[src/rtl/avr_fetch_if.sv]
// Fetch-unit bus: FLASH read port, core redirect and the instruction valid/ready handshake.
// master = fetch unit side, slave = core/FLASH side.
interface avr_fetch_if #(
  parameter int unsigned ADDR_W = 14
);
  logic [ADDR_W-1:0] flash_addr;
  logic              flash_rd_en;
  logic [15:0]       flash_data;
  logic              redirect;
  logic [ADDR_W-1:0] redirect_pc;
  logic              instr_valid;
  logic              instr_ready;
  logic [15:0]       instr_word1;
  logic [15:0]       instr_word2;
  logic              instr_is32;
  logic [ADDR_W-1:0] instr_pc;

  modport master (
    output flash_addr, flash_rd_en,
    input  flash_data,
    input  redirect, redirect_pc,
    output instr_valid,
    input  instr_ready,
    output instr_word1, instr_word2, instr_is32, instr_pc
  );

  modport slave (
    input  flash_addr, flash_rd_en,
    output flash_data,
    output redirect, redirect_pc,
    input  instr_valid,
    output instr_ready,
    input  instr_word1, instr_word2, instr_is32, instr_pc
  );
endinterface

[src/rtl/avr_fetch_unit.sv]
// AVR instruction fetch: FLASH prefetch queue, byte swap, 32-bit opcode pairing, redirect.
// Optional macro FETCH_BYPASS_EN presents a single-word response directly when the queue is empty.
module avr_fetch_unit #(
  parameter int unsigned ADDR_W = 14,
  parameter int unsigned DEPTH  = 4
) (
  input logic         clk,
  input logic         rst,
  avr_fetch_if.master bus
);
  localparam int unsigned PtrW = $clog2(DEPTH);
  localparam int unsigned CntW = PtrW + 1;

  typedef logic [PtrW-1:0] ptr_t;
  typedef logic [CntW-1:0] cnt_t;

  // jmp/call and lds/sts carry a second opcode word
  function automatic logic is_long(input logic [15:0] w);
    return ((w & 16'hFE0C) == 16'h940C) || ((w & 16'hFC0F) == 16'h9000);
  endfunction

  logic [15:0]       q_word [DEPTH];
  logic [ADDR_W-1:0] q_pc   [DEPTH];

  ptr_t              rd_ptr_q, wr_ptr_q;
  cnt_t              count_q;
  logic [ADDR_W-1:0] fetch_pc_q;
  logic              inflight_q;
  logic [ADDR_W-1:0] inflight_pc_q;

  logic [15:0] resp_word;
  logic [15:0] head_word, tail_word;
  logic        head_long;
  logic        issue;
  logic        bypass;
  logic        fire;
  logic        push;
  logic [1:0]  pop_n;

  assign resp_word = {bus.flash_data[7:0], bus.flash_data[15:8]};
  assign head_word = q_word[rd_ptr_q];
  assign tail_word = q_word[rd_ptr_q + ptr_t'(1)];
  assign head_long = is_long(head_word);

  assign issue = !rst && !bus.redirect && ((32'(count_q) + 32'(inflight_q)) < DEPTH);
  assign bus.flash_rd_en = issue;
  assign bus.flash_addr  = fetch_pc_q;

`ifdef FETCH_BYPASS_EN
  assign bypass = (count_q == '0) && inflight_q && !is_long(resp_word);
`else
  assign bypass = 1'b0;
`endif

  always_comb begin
    bus.instr_valid = 1'b0;
    bus.instr_word1 = 16'h0000;
    bus.instr_word2 = 16'h0000;
    bus.instr_is32  = 1'b0;
    bus.instr_pc    = '0;
    if (!rst) begin
      if (bypass) begin
        bus.instr_valid = 1'b1;
        bus.instr_word1 = resp_word;
        bus.instr_pc    = inflight_pc_q;
      end else if (count_q != '0) begin
        bus.instr_word1 = head_word;
        bus.instr_pc    = q_pc[rd_ptr_q];
        bus.instr_is32  = head_long;
        // a long opcode waits until its second word has landed
        bus.instr_valid = !head_long || (count_q >= cnt_t'(2));
        if (head_long && (count_q >= cnt_t'(2))) begin
          bus.instr_word2 = tail_word;
        end
      end
    end
  end

  always_comb begin
    fire  = bus.instr_valid && bus.instr_ready && !bus.redirect && !rst;
    pop_n = 2'd0;
    if (fire && !bypass) begin
      pop_n = head_long ? 2'd2 : 2'd1;
    end
    push = inflight_q && !(bypass && fire);
  end

  always_ff @(posedge clk) begin
    if (rst) begin
      rd_ptr_q      <= '0;
      wr_ptr_q      <= '0;
      count_q       <= '0;
      fetch_pc_q    <= '0;
      inflight_q    <= 1'b0;
      inflight_pc_q <= '0;
    end else if (bus.redirect) begin
      // flush; clearing inflight_q discards the response arriving next cycle
      rd_ptr_q   <= '0;
      wr_ptr_q   <= '0;
      count_q    <= '0;
      fetch_pc_q <= bus.redirect_pc;
      inflight_q <= 1'b0;
    end else begin
      if (push) begin
        wr_ptr_q <= wr_ptr_q + ptr_t'(1);
      end
      rd_ptr_q   <= rd_ptr_q + ptr_t'(pop_n);
      count_q    <= count_q + cnt_t'(push) - cnt_t'(pop_n);
      inflight_q <= issue;
      if (issue) begin
        inflight_pc_q <= fetch_pc_q;
        fetch_pc_q    <= fetch_pc_q + 1'b1;
      end
    end
  end

  always_ff @(posedge clk) begin
    if (!rst && !bus.redirect && push) begin
      q_word[wr_ptr_q] <= resp_word;
      q_pc[wr_ptr_q]   <= inflight_pc_q;
    end
  end

endmodule

[src/flat_wrapper.sv]
// flat-port wrapper written by rule: the top's interface ports become plain ports
module avr_fetch_unit_flat 
#(
  parameter int unsigned ADDR_W = 14,
  parameter int unsigned DEPTH  = 4
)
  (clk, rst, bus_flash_addr, bus_flash_rd_en, bus_flash_data, bus_redirect, bus_redirect_pc, bus_instr_valid, bus_instr_ready, bus_instr_word1, bus_instr_word2, bus_instr_is32, bus_instr_pc);
  avr_fetch_if #(.ADDR_W(ADDR_W)) bus_i ();
  input logic clk;
  input logic rst;
  output wire logic [$bits(bus_i.flash_addr)-1:0] bus_flash_addr;
  output wire logic [$bits(bus_i.flash_rd_en)-1:0] bus_flash_rd_en;
  input wire logic [$bits(bus_i.flash_data)-1:0] bus_flash_data;
  input wire logic [$bits(bus_i.redirect)-1:0] bus_redirect;
  input wire logic [$bits(bus_i.redirect_pc)-1:0] bus_redirect_pc;
  output wire logic [$bits(bus_i.instr_valid)-1:0] bus_instr_valid;
  input wire logic [$bits(bus_i.instr_ready)-1:0] bus_instr_ready;
  output wire logic [$bits(bus_i.instr_word1)-1:0] bus_instr_word1;
  output wire logic [$bits(bus_i.instr_word2)-1:0] bus_instr_word2;
  output wire logic [$bits(bus_i.instr_is32)-1:0] bus_instr_is32;
  output wire logic [$bits(bus_i.instr_pc)-1:0] bus_instr_pc;
  assign bus_flash_addr = bus_i.flash_addr;
  assign bus_flash_rd_en = bus_i.flash_rd_en;
  assign bus_i.flash_data = bus_flash_data;
  assign bus_i.redirect = bus_redirect;
  assign bus_i.redirect_pc = bus_redirect_pc;
  assign bus_instr_valid = bus_i.instr_valid;
  assign bus_i.instr_ready = bus_instr_ready;
  assign bus_instr_word1 = bus_i.instr_word1;
  assign bus_instr_word2 = bus_i.instr_word2;
  assign bus_instr_is32 = bus_i.instr_is32;
  assign bus_instr_pc = bus_i.instr_pc;
  avr_fetch_unit #(.ADDR_W(ADDR_W), .DEPTH(DEPTH)) u_core (.clk(clk), .rst(rst), .bus(bus_i));
endmodule
[config.mk]
export PLATFORM = asap7
export DESIGN_NAME = avr_fetch_unit_flat
export DESIGN_NICKNAME = d
export VERILOG_FILES = /design/src/rtl/avr_fetch_if.sv /design/src/rtl/avr_fetch_unit.sv /design/src/flat_wrapper.sv
export SDC_FILE = /design/constraint.sdc
export NUM_CORES = 1
export LEC_CHECK = 0
export ABC_AREA = 1
export BUFFER_PORTS_ARGS = -buffer_cell BUFx2_ASAP7_75t_R
export CORE_MARGIN = 3
export CORE_UTILIZATION = 45
export CORNER = BC
export DETAILED_ROUTE_END_ITERATION = 16
export GPL_ROUTABILITY_DRIVEN = 0
export PLACE_DENSITY = 0.65
export SYNTH_ARGS = -nofsm -noshare
export SYNTH_HDL_FRONTEND = slang
export SYNTH_SLANG_ARGS = --single-unit
[constraint.sdc]
# times in ps, capacitances in fF
create_clock -name clk -period 840 [get_ports clk]
set_input_delay 126 -clock clk [delete_from_list [all_inputs] [get_ports clk]]
set_output_delay 126 -clock clk [all_outputs]
set_load 5 [all_outputs]
; After elaboration in Yosys (flattened, before gate mapping)
; Memories as Yosys holds them, arrays and structs flattened. A register that Yosys moved wholly into a read port is not among the register bits.
; Cells that the tools add are included.
[totals]
register_bits = 36
ramBits = 120
in_bits = 34
word_cells = 55
memories = 2
[memory_table]
columns = memory, depth, word_bits, rd, rd_clocked_by_memory_dff, wr, line_no
row1 = u_core.q_word, 4, 16, 2, 1, 1, avr_fetch_unit.sv:22  ; logic [15:0] q_word [DEPTH];
row2 = u_core.q_pc, 4, 14, 1, 1, 1, avr_fetch_unit.sv:23  ; logic [ADDR_W-1:0] q_pc [DEPTH];
[op_classes]
add_sub_neg = 7
n_lt_le_gt_ge = 2
eq_ne = 2
n_mux = 19
n_bitwise = 1
reduce_logical = 16
[op_table]
columns = op, n
row1 = 16-bit 2-to-1 mux, 5
row2 = 14-bit 2-to-1 mux, 4
row3 = 32-bit by 3-bit < comparator with 1-bit output (second input constant), 1
row4 = 14-bit by 1-bit adder with 14-bit output (second input constant), 1
row5 = 10-bit equality test (second input constant), 1
row6 = 9-bit equality test (second input constant), 1
row7 = 2-bit 2-to-1 mux, 4
row8 = 1-bit logical AND, 7
row9 = 1-bit 2-to-1 mux, 6
row10 = 2-bit by 1-bit adder with 2-bit output (second input constant), 2
row11 = 3-bit by 1-bit adder with 4-bit output, 1
row12 = 3-bit by 1-bit adder with 3-bit output, 1
row13 = 3-bit by 2-bit greater-or-equal comparator with 1-bit output (second input constant), 1
row14 = 1-bit zero test, 3
row15 = 3-bit nonzero test, 1
row16 = 3-bit by 2-bit subtractor with 3-bit output, 1
row17 = 2-bit adder, 1
row18 = 1-bit logical OR, 2
row19 = 2-bit AND reduction, 1
row20 = 2-bit nonzero test, 1
row21 = 2-bit OR reduction, 1
row22 = 1-bit NOT, 1

; Logic depth before layout (Yosys ltp)
; Gate-level depths: netlist of the first run.
[depth]
ltp_word = 12
depth_mapped = 16
mapped_depth_nobuf = 15

; Worst setup path after synthesis of the first run
; No wires, ideal clock.
[synth_path]
path_kind = input to output
from = input rst
to = output bus_instr_pc[10]
t_arrival_ps = 241.3
required_ps = 714.0
setup_slack_ps = 472.7
stages = 4
n_path_buf = 2
cell_sequence = AO21x1 -> BUFx2 -> BUFx2 -> AOI21x1
[synth_via]
elab_chain_len = 1
[synth_lines]
columns = item, line_no
row1 = start: declaration, flat_wrapper.sv:10  ; input logic rst;
row2 = 14-bit 2-to-1 mux, avr_fetch_unit.sv:61  ; if (!rst) begin
row3 = end: declaration, flat_wrapper.sv:21  ; output wire logic [$bits(bus_i.instr_pc)-1:0] bus_instr_pc;
; No other way between the ends.

; Final worst setup path of the first run
[layout_path]
from = register u_core.rd_ptr_q[1]
to = output bus_instr_word2[10]
[layout_via]
elab_chain_len = 5
[layout_lines]
columns = item, line_no
row1 = start: declaration, avr_fetch_unit.sv:25  ; ptr_t rd_ptr_q, wr_ptr_q;
row2 = start signal: assignment, avr_fetch_unit.sv:107  ; rd_ptr_q <= rd_ptr_q + ptr_t'(pop_n);
row3 = 2-bit by 1-bit adder with 2-bit output, avr_fetch_unit.sv:42  ; assign tail_word = q_word[rd_ptr_q + ptr_t'(1)];
row4 = memory 4 x 16 bit, n/a
row5 = 16-bit 2-to-1 mux, avr_fetch_unit.sv:72  ; if (head_long && (count_q >= cnt_t'(2))) begin
row6 = 16-bit 2-to-1 mux, avr_fetch_unit.sv:66  ; end else if (count_q != '0) begin
row7 = 16-bit 2-to-1 mux, avr_fetch_unit.sv:61
row8 = end: declaration, flat_wrapper.sv:19  ; output wire logic [$bits(bus_i.instr_word2)-1:0] bus_instr_word2;
; No other way between the ends.

==> results of run 1 <==
==> path summary, 6_finish.rpt <==
check	end	slack (ps)	depth (start not counted)
worst max-delay path	bus_instr_word2[10]	236	8
worst min-delay path	u_core.q_pc[3][11]$_DFFE_PP_	43	2
worst max register to register	u_core.count_q[2]$_SDFF_PP0_	395	14
worst min register to register	u_core.q_pc[3][11]$_DFFE_PP_	43	2
==> layout make-up <==
type | instances | area share (%)
sequential | 156 | 34.2
clock inverter | 15 | 3.02
clock buffer | 17 | 2.53
multi-input combinational | 646 | 47.8
timing repair buffer | 100 | 5.52
tap | 118 | 2.58
inverter | 132 | 4.42
==> metrics by stage <==
stage / area (sq um) / setup slack, ps / util [%]
after floorplan: 121 / 473 / -
after global placement: 126 / 314 / 48.3
after detailed placement: 126 / 313 / 48.3
after CTS: 133 / 250 / 51.1
after global routing: 133 / 222 / 51.1
final: 133 / 236 / 51.1
==> layout by cell type (no fill, tap or decap), types with 4 or more instances in the layout <==
master / count
NOR2x1: 145
AND3x2: 9
NAND2x1: 57
AOI21x1: 53
AO221x1: 11
AO22x1: 7
CKINVDCx8: 4
AO32x1: 5
DFFHQNx1: 155
INVx1: 128
OA21x2: 70
AOI22x1: 4
BUFx3: 4
BUFx2: 96
AO21x1: 175
OAI21x1: 43
AND3x1: 12
NAND3x1: 5
OAI22x1: 4
XOR2x2: 4
BUFx10: 16
AND2x2: 25
==> sequential cells by signal (all words and copies together), names as in the netlist <==
| signal | count |
|---|---|
| u_core.q_word | 64 |
| u_core.q_pc | 56 |
| u_core.bus.flash_addr | 14 |
| u_core.inflight_pc_q | 14 |
| u_core.count_q | 3 |
| u_core.rd_ptr_q | 2 |
| u_core.wr_ptr_q | 2 |
| u_core.inflight_q | 1 |
==> cells by family after synthesis <==
kind of cell | synth area share (%)
flops | 37.4
buf+inv | 10.2
xor+xnor | 0.528
compound gates | 31.6
simple gates | 20.0
fa+ha+maj | 0.168
==> metal layers <==
metal  part of all wire (%)  track usage, %  vias to the layer above
M1                        -               -                     3381
M2                       43            15.3                     4562
M3                       44            11.3                      376
M4                       10            2.83                       71
M5                      2.9            1.65                        0
M6                        0               0                        0
M7                        0               0                        -
==> worst max-delay path, cell delays in order (launching register included) <==
cell and delay (ps):
DFFHQNx2 64, INVx2 51, BUFx3 50, NOR2x1 62
INVx1 66, OA21x2 26, AO221x1 14, AND3x2 20
BUFx2 20
==> where the power goes <==
part / switching, uW / internal (uW)
logic: 60.0 / 59.0
registers: 22.1 / 314
clock network: 149 / 134
total: 231 / 507
==> flow_summary.json, run 1 <==
{
  "drv_slew": 0,
  "cts-resized-gates": 0,
  "outcome": "finished, final reports clean",
  "clock-root-buffer": "BUFx4",
  "cp.required_ps": 714,
  "seq_area_frac_synth_pct": 37.4,
  "synth.net_count": 1049,
  "die_w_um": 22.4,
  "finalCritPeriodShare_pct": 71.9,
  "vias_per_cell": 7.09,
  "finalHoldViolations": 0,
  "dp_cells": 1152,
  "critical_path_class": "flop to output pin",
  "hp-class": "flop to flop",
  "cp-end-kind": "output pin",
  "syn_inst": 1014,
  "drive_gt1_share_pct": 24.0,
  "htreeDepth": 4,
  "ir_worst_vdd_v": 0.00225,
  "synth.most_common_cell": "AO21x1",
  "slew_headroom_pct": 27.9,
  "drtIter0Drc": 166,
  "die_y_um": 22.4,
  "num_vias": 8390,
  "fill_cells": 1389,
  "synth-main-ff-cell": "DFFHQNx1",
  "yosysTopAreaCellShare_pct": 37.4,
  "numCtsBuffers": 17,
  "netlist_area_sq_um": 121,
  "finalSetupViolCount": 0,
  "grt_pass1_vias": 7427,
  "clk_latency_ps": 65,
  "post-synth-top-area-cell": "DFFHQNx1",
  "worstSetupStartpoint": "u_core.rd_ptr_q[1]$_SDFF_PP0_",
  "design.core.area_sq_um": 261,
  "clockBufferDepth": 2,
  "final-seq-area_sq_um": 45.5,
  "synthTopCellsByArea": "DFFHQNx1, AO21x1, NOR2x1, OA21x2, AOI21x1",
  "yosys-top-cells-count": "AO21x1, DFFHQNx1, NOR2x1",
  "io_pins": 97,
  "leakage_uw": 0.0790,
  "grt_pass1_wl_um": 4120,
  "async_reset_ff_share_pct": 0,
  "holdWs_ps": 42.9,
  "post_drt_wl_per_cell_um": 2.28,
  "ys_types": 34,
  "cts_post_setup_buffers_inserted": 0,
  "drt-pass1-iter-count": 4,
  "syn2layout_area_growth_pct": 9.61,
  "min_from": "u_core.q_pc[3][11]$_DFFE_PP_",
  "num_rows": 59,
  "m3_length_um": 1170,
  "place.detailed.hpwl_um": 1880,
  "initial_core_util_pct": 46.6,
  "fmax_mhz": 1650,
  "drc": 0,
  "instances_no_fill": 1184,
  "drv_cap": 0,
  "synth_seq_cells": 156,
  "antenna_cells": 0,
  "r2r-start": "u_core.rd_ptr_q[1]$_SDFF_PP0_",
  "grt-ovfl-total": 0,
  "worst_slew_pin_slew_ps": 231,
  "yosysWarnings": 1,
  "wl_m2_um": 1170,
  "multi_input_area_sq_um": 63.6,
  "clock_skew_ps": 5.15,
  "final_nets": 1088,
  "grt_use_total_pct": 6.34,
  "totalNegativeSetupSlack_ps": 0,
  "port_buffers": 96,
  "dieArea_sq_um": 503,
  "hold_buffers": 0,
  "powerDensity_nw_per_um2": 5550,
  "cp_max_fo": 45,
  "rsz0062_at_grt": "false",
  "cts_tree": "done",
  "ant_nets": 0,
  "synth_area_per_cell_sq_um": 0.120,
  "wirelength_um": 2690,
  "wl_m4_um": 272,
  "cp.arrival_ps": 478,
  "grt_start_max_net_pins": 61,
  "clkTransAtPathRegs_ps": 15,
  "power.total_uw": 739,
  "timing.final.crit_period_ps": 604,
  "startpoint_type": "flop",
  "cts_sinks": 156
}
No activity file was read; power rests on OpenSTA's default activity.
==> run 2: changes to the inputs <==
Settings changed: ABC_AREA 1 to 0.
Clock period 840 ps to 600 ps, I/O delays scaled along.
==> flow_summary.json, run 2 <==
{
  "outcome": "finished, final reports clean",
  "port_buffers": 96,
  "syn_inst": 990,
  "yosys-top-cells-count": "DFFHQNx1, INVx1, NAND2x1",
  "synthSimpleGateAreaFrac_pct": 23.0,
  "synth.most_common_cell": "DFFHQNx1",
  "r2r_cells": 9,
  "critPathMaxStageDelay_ps": 94,
  "timing.final.crit_period_ps": 526,
  "numCtsBuffers": 17,
  "crit_chain": "OA211x2, AO21x1, OR5x1, AO21x2, NOR3x2, OA21x2, BUFx2",
  "drt-pass1-iter-count": 4,
  "synth_seq_cells": 156,
  "endpoint": "bus_instr_word2[5]",
  "final_nets": 1074,
  "place.detailed.hpwl_um": 1800,
  "die_w_um": 22.3,
  "seq_area_frac_synth_pct": 38.1,
  "yosysWarnings": 1,
  "post_drt_wl_per_cell_um": 2.24,
  "fmax_mhz": 1900,
  "cts_post_setup_buffers_inserted": 0,
  "cp_slowest_cell": "DFFHQNx3",
  "antenna_cells": 0,
  "clockBufferDepth": 2,
  "grt-ovfl-total": 0,
  "hp-class": "flop to flop",
  "ys_types": 33,
  "cts_tree": "done",
  "dieArea_sq_um": 496,
  "vias_per_cell": 7.05,
  "leakage_uw": 0.0869,
  "clk_latency_ps": 64,
  "synth-compound-area-share_pct": 28.8,
  "grt_pass1_vias": 7474,
  "num_rows": 59,
  "synth-main-ff-cell": "DFFHQNx1",
  "worstSetupStartpoint": "u_core.rd_ptr_q[1]$_SDFF_PP0_",
  "largest_reg_flops": 64,
  "final_common_cell": "DFFHQNx1",
  "wl_m4_um": 248,
  "cp_max_fo": 80,
  "startpoint_type": "flop",
  "slew_headroom_pct": 22.2,
  "synth_xor_area_share_pct": 0.538,
  "io_pins": 97,
  "post-synth-top-area-cell": "DFFHQNx1",
  "clock_skew_ps": 5.20,
  "design.core.area_sq_um": 259,
  "htreeDepth": 4,
  "totalNegativeSetupSlack_ps": 0,
  "synth_area_per_cell_sq_um": 0.120,
  "die_y_um": 22.3,
  "yosysTopAreaCellShare_pct": 38.1,
  "cp.arrival_ps": 436,
  "netlist_area_sq_um": 119,
  "num_vias": 8244,
  "rsz0062_at_grt": "false",
  "rrSetupSlack_ps": 180,
  "finalHoldViolations": 0,
  "synthAdderAreaFrac_pct": 0.171,
  "drtIter0Drc": 125,
  "worst_slew_pin_slew_ps": 249,
  "finalCritPeriodShare_pct": 87.6,
  "layout_common_cells": "DFFHQNx1, INVx1, NAND2x1",
  "drive_gt1_share_pct": 40.7,
  "clkTransAtPathRegs_ps": 12,
  "r2r-start": "u_core.rd_ptr_q[1]$_SDFF_PP0_",
  "drv_slew": 0,
  "top_regs": "u_core.q_word x64, u_core.q_pc x56",
  "async_reset_ff_share_pct": 0,
  "synthTopCellsByArea": "DFFHQNx1, NAND2x1, OA211x2, OA21x2, AO21x1",
  "grt_use_total_pct": 6.21,
  "drc": 0,
  "m3_length_um": 1170,
  "cts_sinks": 156,
  "hold_buffers": 0,
  "wl_m2_um": 1120,
  "drv_cap": 0,
  "wirelength_um": 2620,
  "critical_path_class": "flop to output pin",
  "synth_comb_area_leader": "compound AO/OA/AOI/OAI gates",
  "finalSetupViolCount": 0,
  "initial_core_util_pct": 46.1,
  "grt_start_max_net_pins": 85,
  "clock-root-buffer": "BUFx4",
  "synth.net_count": 1025,
  "ant_nets": 0,
  "powerDensity_nw_per_um2": 8190,
  "ir_worst_vdd_v": 0.00263,
  "grt_pass1_wl_um": 4020,
  "syn2layout_area_growth_pct": 9.08,
  "cp.required_ps": 510,
  "reg2reg_to": "u_core.count_q[2]$_SDFF_PP0_",
  "cts-resized-gates": 0,
  "regMostFlops": "u_core.q_word",
  "post-route-util_pct": 50.2,
  "cp-end-kind": "output pin"
}
==> run 2: cell count changes after synthesis, moves of 9 or more <==
cell | previous run | this run
AO221x1 | 11 | 1
AND3x2 | 9 | 0
AO21x1 | 175 | 105
OR3x1 | 1 | 32
NAND2x1 | 57 | 118
AND2x2 | 25 | 82
OAI21x1 | 43 | 1
NOR2x1 | 145 | 32
OA21x2 | 70 | 99
AOI21x1 | 53 | 20
OA211x2 | 3 | 88
==> run 2: cell families (layout without fill, tap and decap cells) <==
family	Yosys count	count (layout)
AOI/OAI and AO/OA	330	330
xor gates and xnor gates	4	4
adders and majority gates	1	1
buffers and inverters	195	257
DFF	156	156
and+or+nand+nor	304	304
==> run 2: how the worst min path moves through the flow <==
stage / endpoint / startpoint / depth (start not counted) / slack (ps)
6_report: u_core.q_pc[0][8]$_DFFE_PP_ / u_core.q_pc[0][8]$_DFFE_PP_ / 1 / 37
2_1_floorplan: u_core.q_pc[0][0]$_DFFE_PP_ / u_core.q_pc[0][0]$_DFFE_PP_ / 1 / 37
5_1_grt: u_core.q_word[1][4]$_DFFE_PP_ / bus_flash_data[12] / 2 / 39
3_5_place_dp: u_core.q_pc[0][8]$_DFFE_PP_ / u_core.q_pc[0][8]$_DFFE_PP_ / 1 / 38
3_3_place_gp: u_core.q_pc[0][8]$_DFFE_PP_ / u_core.q_pc[0][8]$_DFFE_PP_ / 1 / 37
4_1_cts: u_core.q_pc[0][8]$_DFFE_PP_ / u_core.q_pc[0][8]$_DFFE_PP_ / 1 / 38
==> run 2: worst max-delay path, delay by kind of cell (launching register included) <==
kind | cells | cell delay [ps]
buf+inv | 1 | 19
flops | 1 | 94
compound gates | 4 | 125
simple gates | 2 | 75
==> run 2: metrics by stage <==
| step | power [uW] | area (sq um) | std cells | setup slack (ps) | hold slack, ps |
|---|---|---|---|---|---|
| after floorplan | 679 | 119 | 990 | 262 | 36.5 |
| after global placement | 704 | 125 | 1137 | 172 | 37.3 |
| after detailed placement | 705 | 125 | 1138 | 167 | 37.6 |
| after CTS | 1070 | 130 | 1170 | 101 | 37.9 |
| after global routing | 1090 | 130 | 1170 | 63.5 | 39.1 |
| final | 1070 | 130 | 1170 | 74.5 | 37.4 |
==> run 2: per-layer routing <==
metal | part of all wire (%) | track usage [%]
M2 | 43 | 14.4
M3 | 45 | 11.5
M4 | 9.5 | 2.57
M5 | 3.2 | 1.86
M6 | 0 | 0
M7 | 0 | 0
==> run 2: final cells by class <==
type	instances	area, sq um
fillers	1380	129
multi-input cells	639	62.7
flip-flops and latches	156	45.5
repair buffers	104	7.96
inverters	121	5.29
clock buffers	21	4.18
well taps	118	3.44
clock inverters	11	0.991
==> run 2: where the power goes <==
group	internal, uW	switching, uW
Clock	207	165
Combinational	111	89.3
Sequential	457	35.7
==> run 3: changes to the inputs <==
Settings changed: PLACE_DENSITY 0.65 to 0.64.
==> flow_summary.json, run 3 (synthesis results as in run 2) <==
{
  "drtIter0Drc": 284,
  "clk_latency_ps": 63,
  "fmax_mhz": 1960,
  "largest_reg_flops": 64,
  "top_regs": "u_core.q_word x64, u_core.q_pc x56",
  "place.detailed.hpwl_um": 1800,
  "initial_core_util_pct": 46.1,
  "cts_tree": "done",
  "antenna_cells": 0,
  "leakage_uw": 0.0878,
  "totalNegativeSetupSlack_ps": 0,
  "port_buffers": 96,
  "ant_nets": 0,
  "cts_post_setup_buffers_inserted": 0,
  "finalInstanceArea_sq_um": 131,
  "hold_buffers": 0,
  "grt_use_total_pct": 6.27,
  "final_common_cell": "DFFHQNx1",
  "grt_pass1_vias": 7339,
  "clock_skew_ps": 4.37,
  "wl_m2_um": 1130,
  "place_area_sq_um": 125,
  "wl_m4_um": 236,
  "cp_max_fo": 71,
  "drive_gt1_share_pct": 40.7,
  "rsz0062_at_grt": "false",
  "slew_headroom_pct": 22.8,
  "cp.required_ps": 510,
  "io_pins": 97,
  "clock-root-buffer": "BUFx4",
  "layout_common_cells": "DFFHQNx1, INVx1, NAND2x1",
  "cts-resized-gates": 0,
  "power.total_uw": 1120,
  "drc": 0,
  "finalCritPeriodShare_pct": 85.2,
  "grt_start_max_net_pins": 94,
  "highest_layer": "M5",
  "drt-pass1-iter-count": 4,
  "drv_slew": 0,
  "cp.arrival_ps": 421,
  "cts_sinks": 156,
  "num_rows": 59,
  "numCtsBuffers": 17,
  "post_drt_wl_per_cell_um": 2.26,
  "die_w_um": 22.3,
  "wirelength_um": 2650,
  "syn2layout_area_growth_pct": 10.1,
  "final_nets": 1074,
  "ir_worst_vdd_v": 0.00269,
  "num_vias": 8405,
  "outcome": "finished, final reports clean",
  "clkTransAtPathRegs_ps": 12,
  "grt_pass1_wl_um": 4030,
  "powerDensity_nw_per_um2": 8530,
  "htreeDepth": 4,
  "clockBufferDepth": 2,
  "design.core.area_sq_um": 259,
  "timing.final.crit_period_ps": 511,
  "drv_cap": 0,
  "finalSetupViolCount": 0,
  "die_y_um": 22.3,
  "regMostFlops": "u_core.q_word",
  "finalHoldViolations": 0,
  "critical_path_class": "flop to output pin",
  "worst_slew_pin_slew_ps": 247,
  "dieArea_sq_um": 496,
  "cp-end-kind": "output pin",
  "hp-class": "flop to flop",
  "vias_per_cell": 7.18,
  "startpoint_type": "flop",
  "m3_length_um": 1190,
  "grt-ovfl-total": 0
}
run 3: cell count changes in the layout (fill, tap and decap cells not counted):
| cell | previous run | this run |
|---|---|---|
| INVx3 | 6 | 2 |
| INVx6 | 3 | 0 |
| BUFx24 | 0 | 2 |
| BUFx12 | 4 | 5 |
| BUFx2 | 96 | 97 |
| BUFx3 | 5 | 6 |
| BUFx6f | 2 | 1 |
| CKINVDCx5p33 | 0 | 1 |
| CKINVDCx6p67 | 0 | 1 |
| INVx5 | 2 | 3 |
run 3: worst paths after layout:
| path | cells past startpoint | slack, ps | start | end |
|---|---|---|---|---|
| min | 1 | 38 | u_core.q_pc[0][0]$_DFFE_PP_ | u_core.q_pc[0][0]$_DFFE_PP_ |
| min reg2reg | 1 | 38 | u_core.q_pc[0][0]$_DFFE_PP_ | u_core.q_pc[0][0]$_DFFE_PP_ |
| max reg2reg | 10 | 194 | u_core.rd_ptr_q[1]$_SDFF_PP0_ | u_core.count_q[2]$_SDFF_PP0_ |
| max | 8 | 89 | u_core.rd_ptr_q[1]$_SDFF_PP0_ | bus_instr_word2[6] |
run 3: report_power, final:
part	switching [uW]	internal [uW]
logic	89.3	111
registers	35.5	457
clock network	167	261
total	292	829
run 3: per-stage QoR:
stage	hold WS (ps)	worst slack (ps)	std cells	utilization, %
after floorplan	36.5	262	990	-
after global placement	37.4	173	1137	48.1
after detailed placement	37.6	171	1138	48.2
after CTS	37.9	103	1170	50.7
after global routing	38.8	73.3	1170	50.7
final	37.6	89.0	1170	50.7
run 3: worst max-delay path, stage by stage, from the launching register on:
cell and delay (ps):
DFFHQNx3 90, NAND2x1 33, OA211x2 27, AOI21x1 7
OR5x1 46, AO21x2 31, NOR3x2 33, OA21x2 23
BUFx2 19
run 3: layout make-up:
class / count / area (sq um)
clock buffers: 25 / 5.37
multi-input cells: 639 / 62.7
inverters: 121 / 5.29
well taps: 118 / 3.44
fillers: 1402 / 128
repair buffers: 104 / 7.90
clock inverters: 7 / 1.12
flip-flops and latches: 156 / 45.5
run 3: routing by layer:
| metal | up-vias | GRT usage, % |
|---|---|---|
| M1 | 3408 | - |
| M2 | 4593 | 14.5 |
| M3 | 333 | 11.4 |
| M4 | 71 | 2.72 |
| M5 | 0 | 2.00 |
| M6 | 0 | 0 |
| M7 | - | 0 |
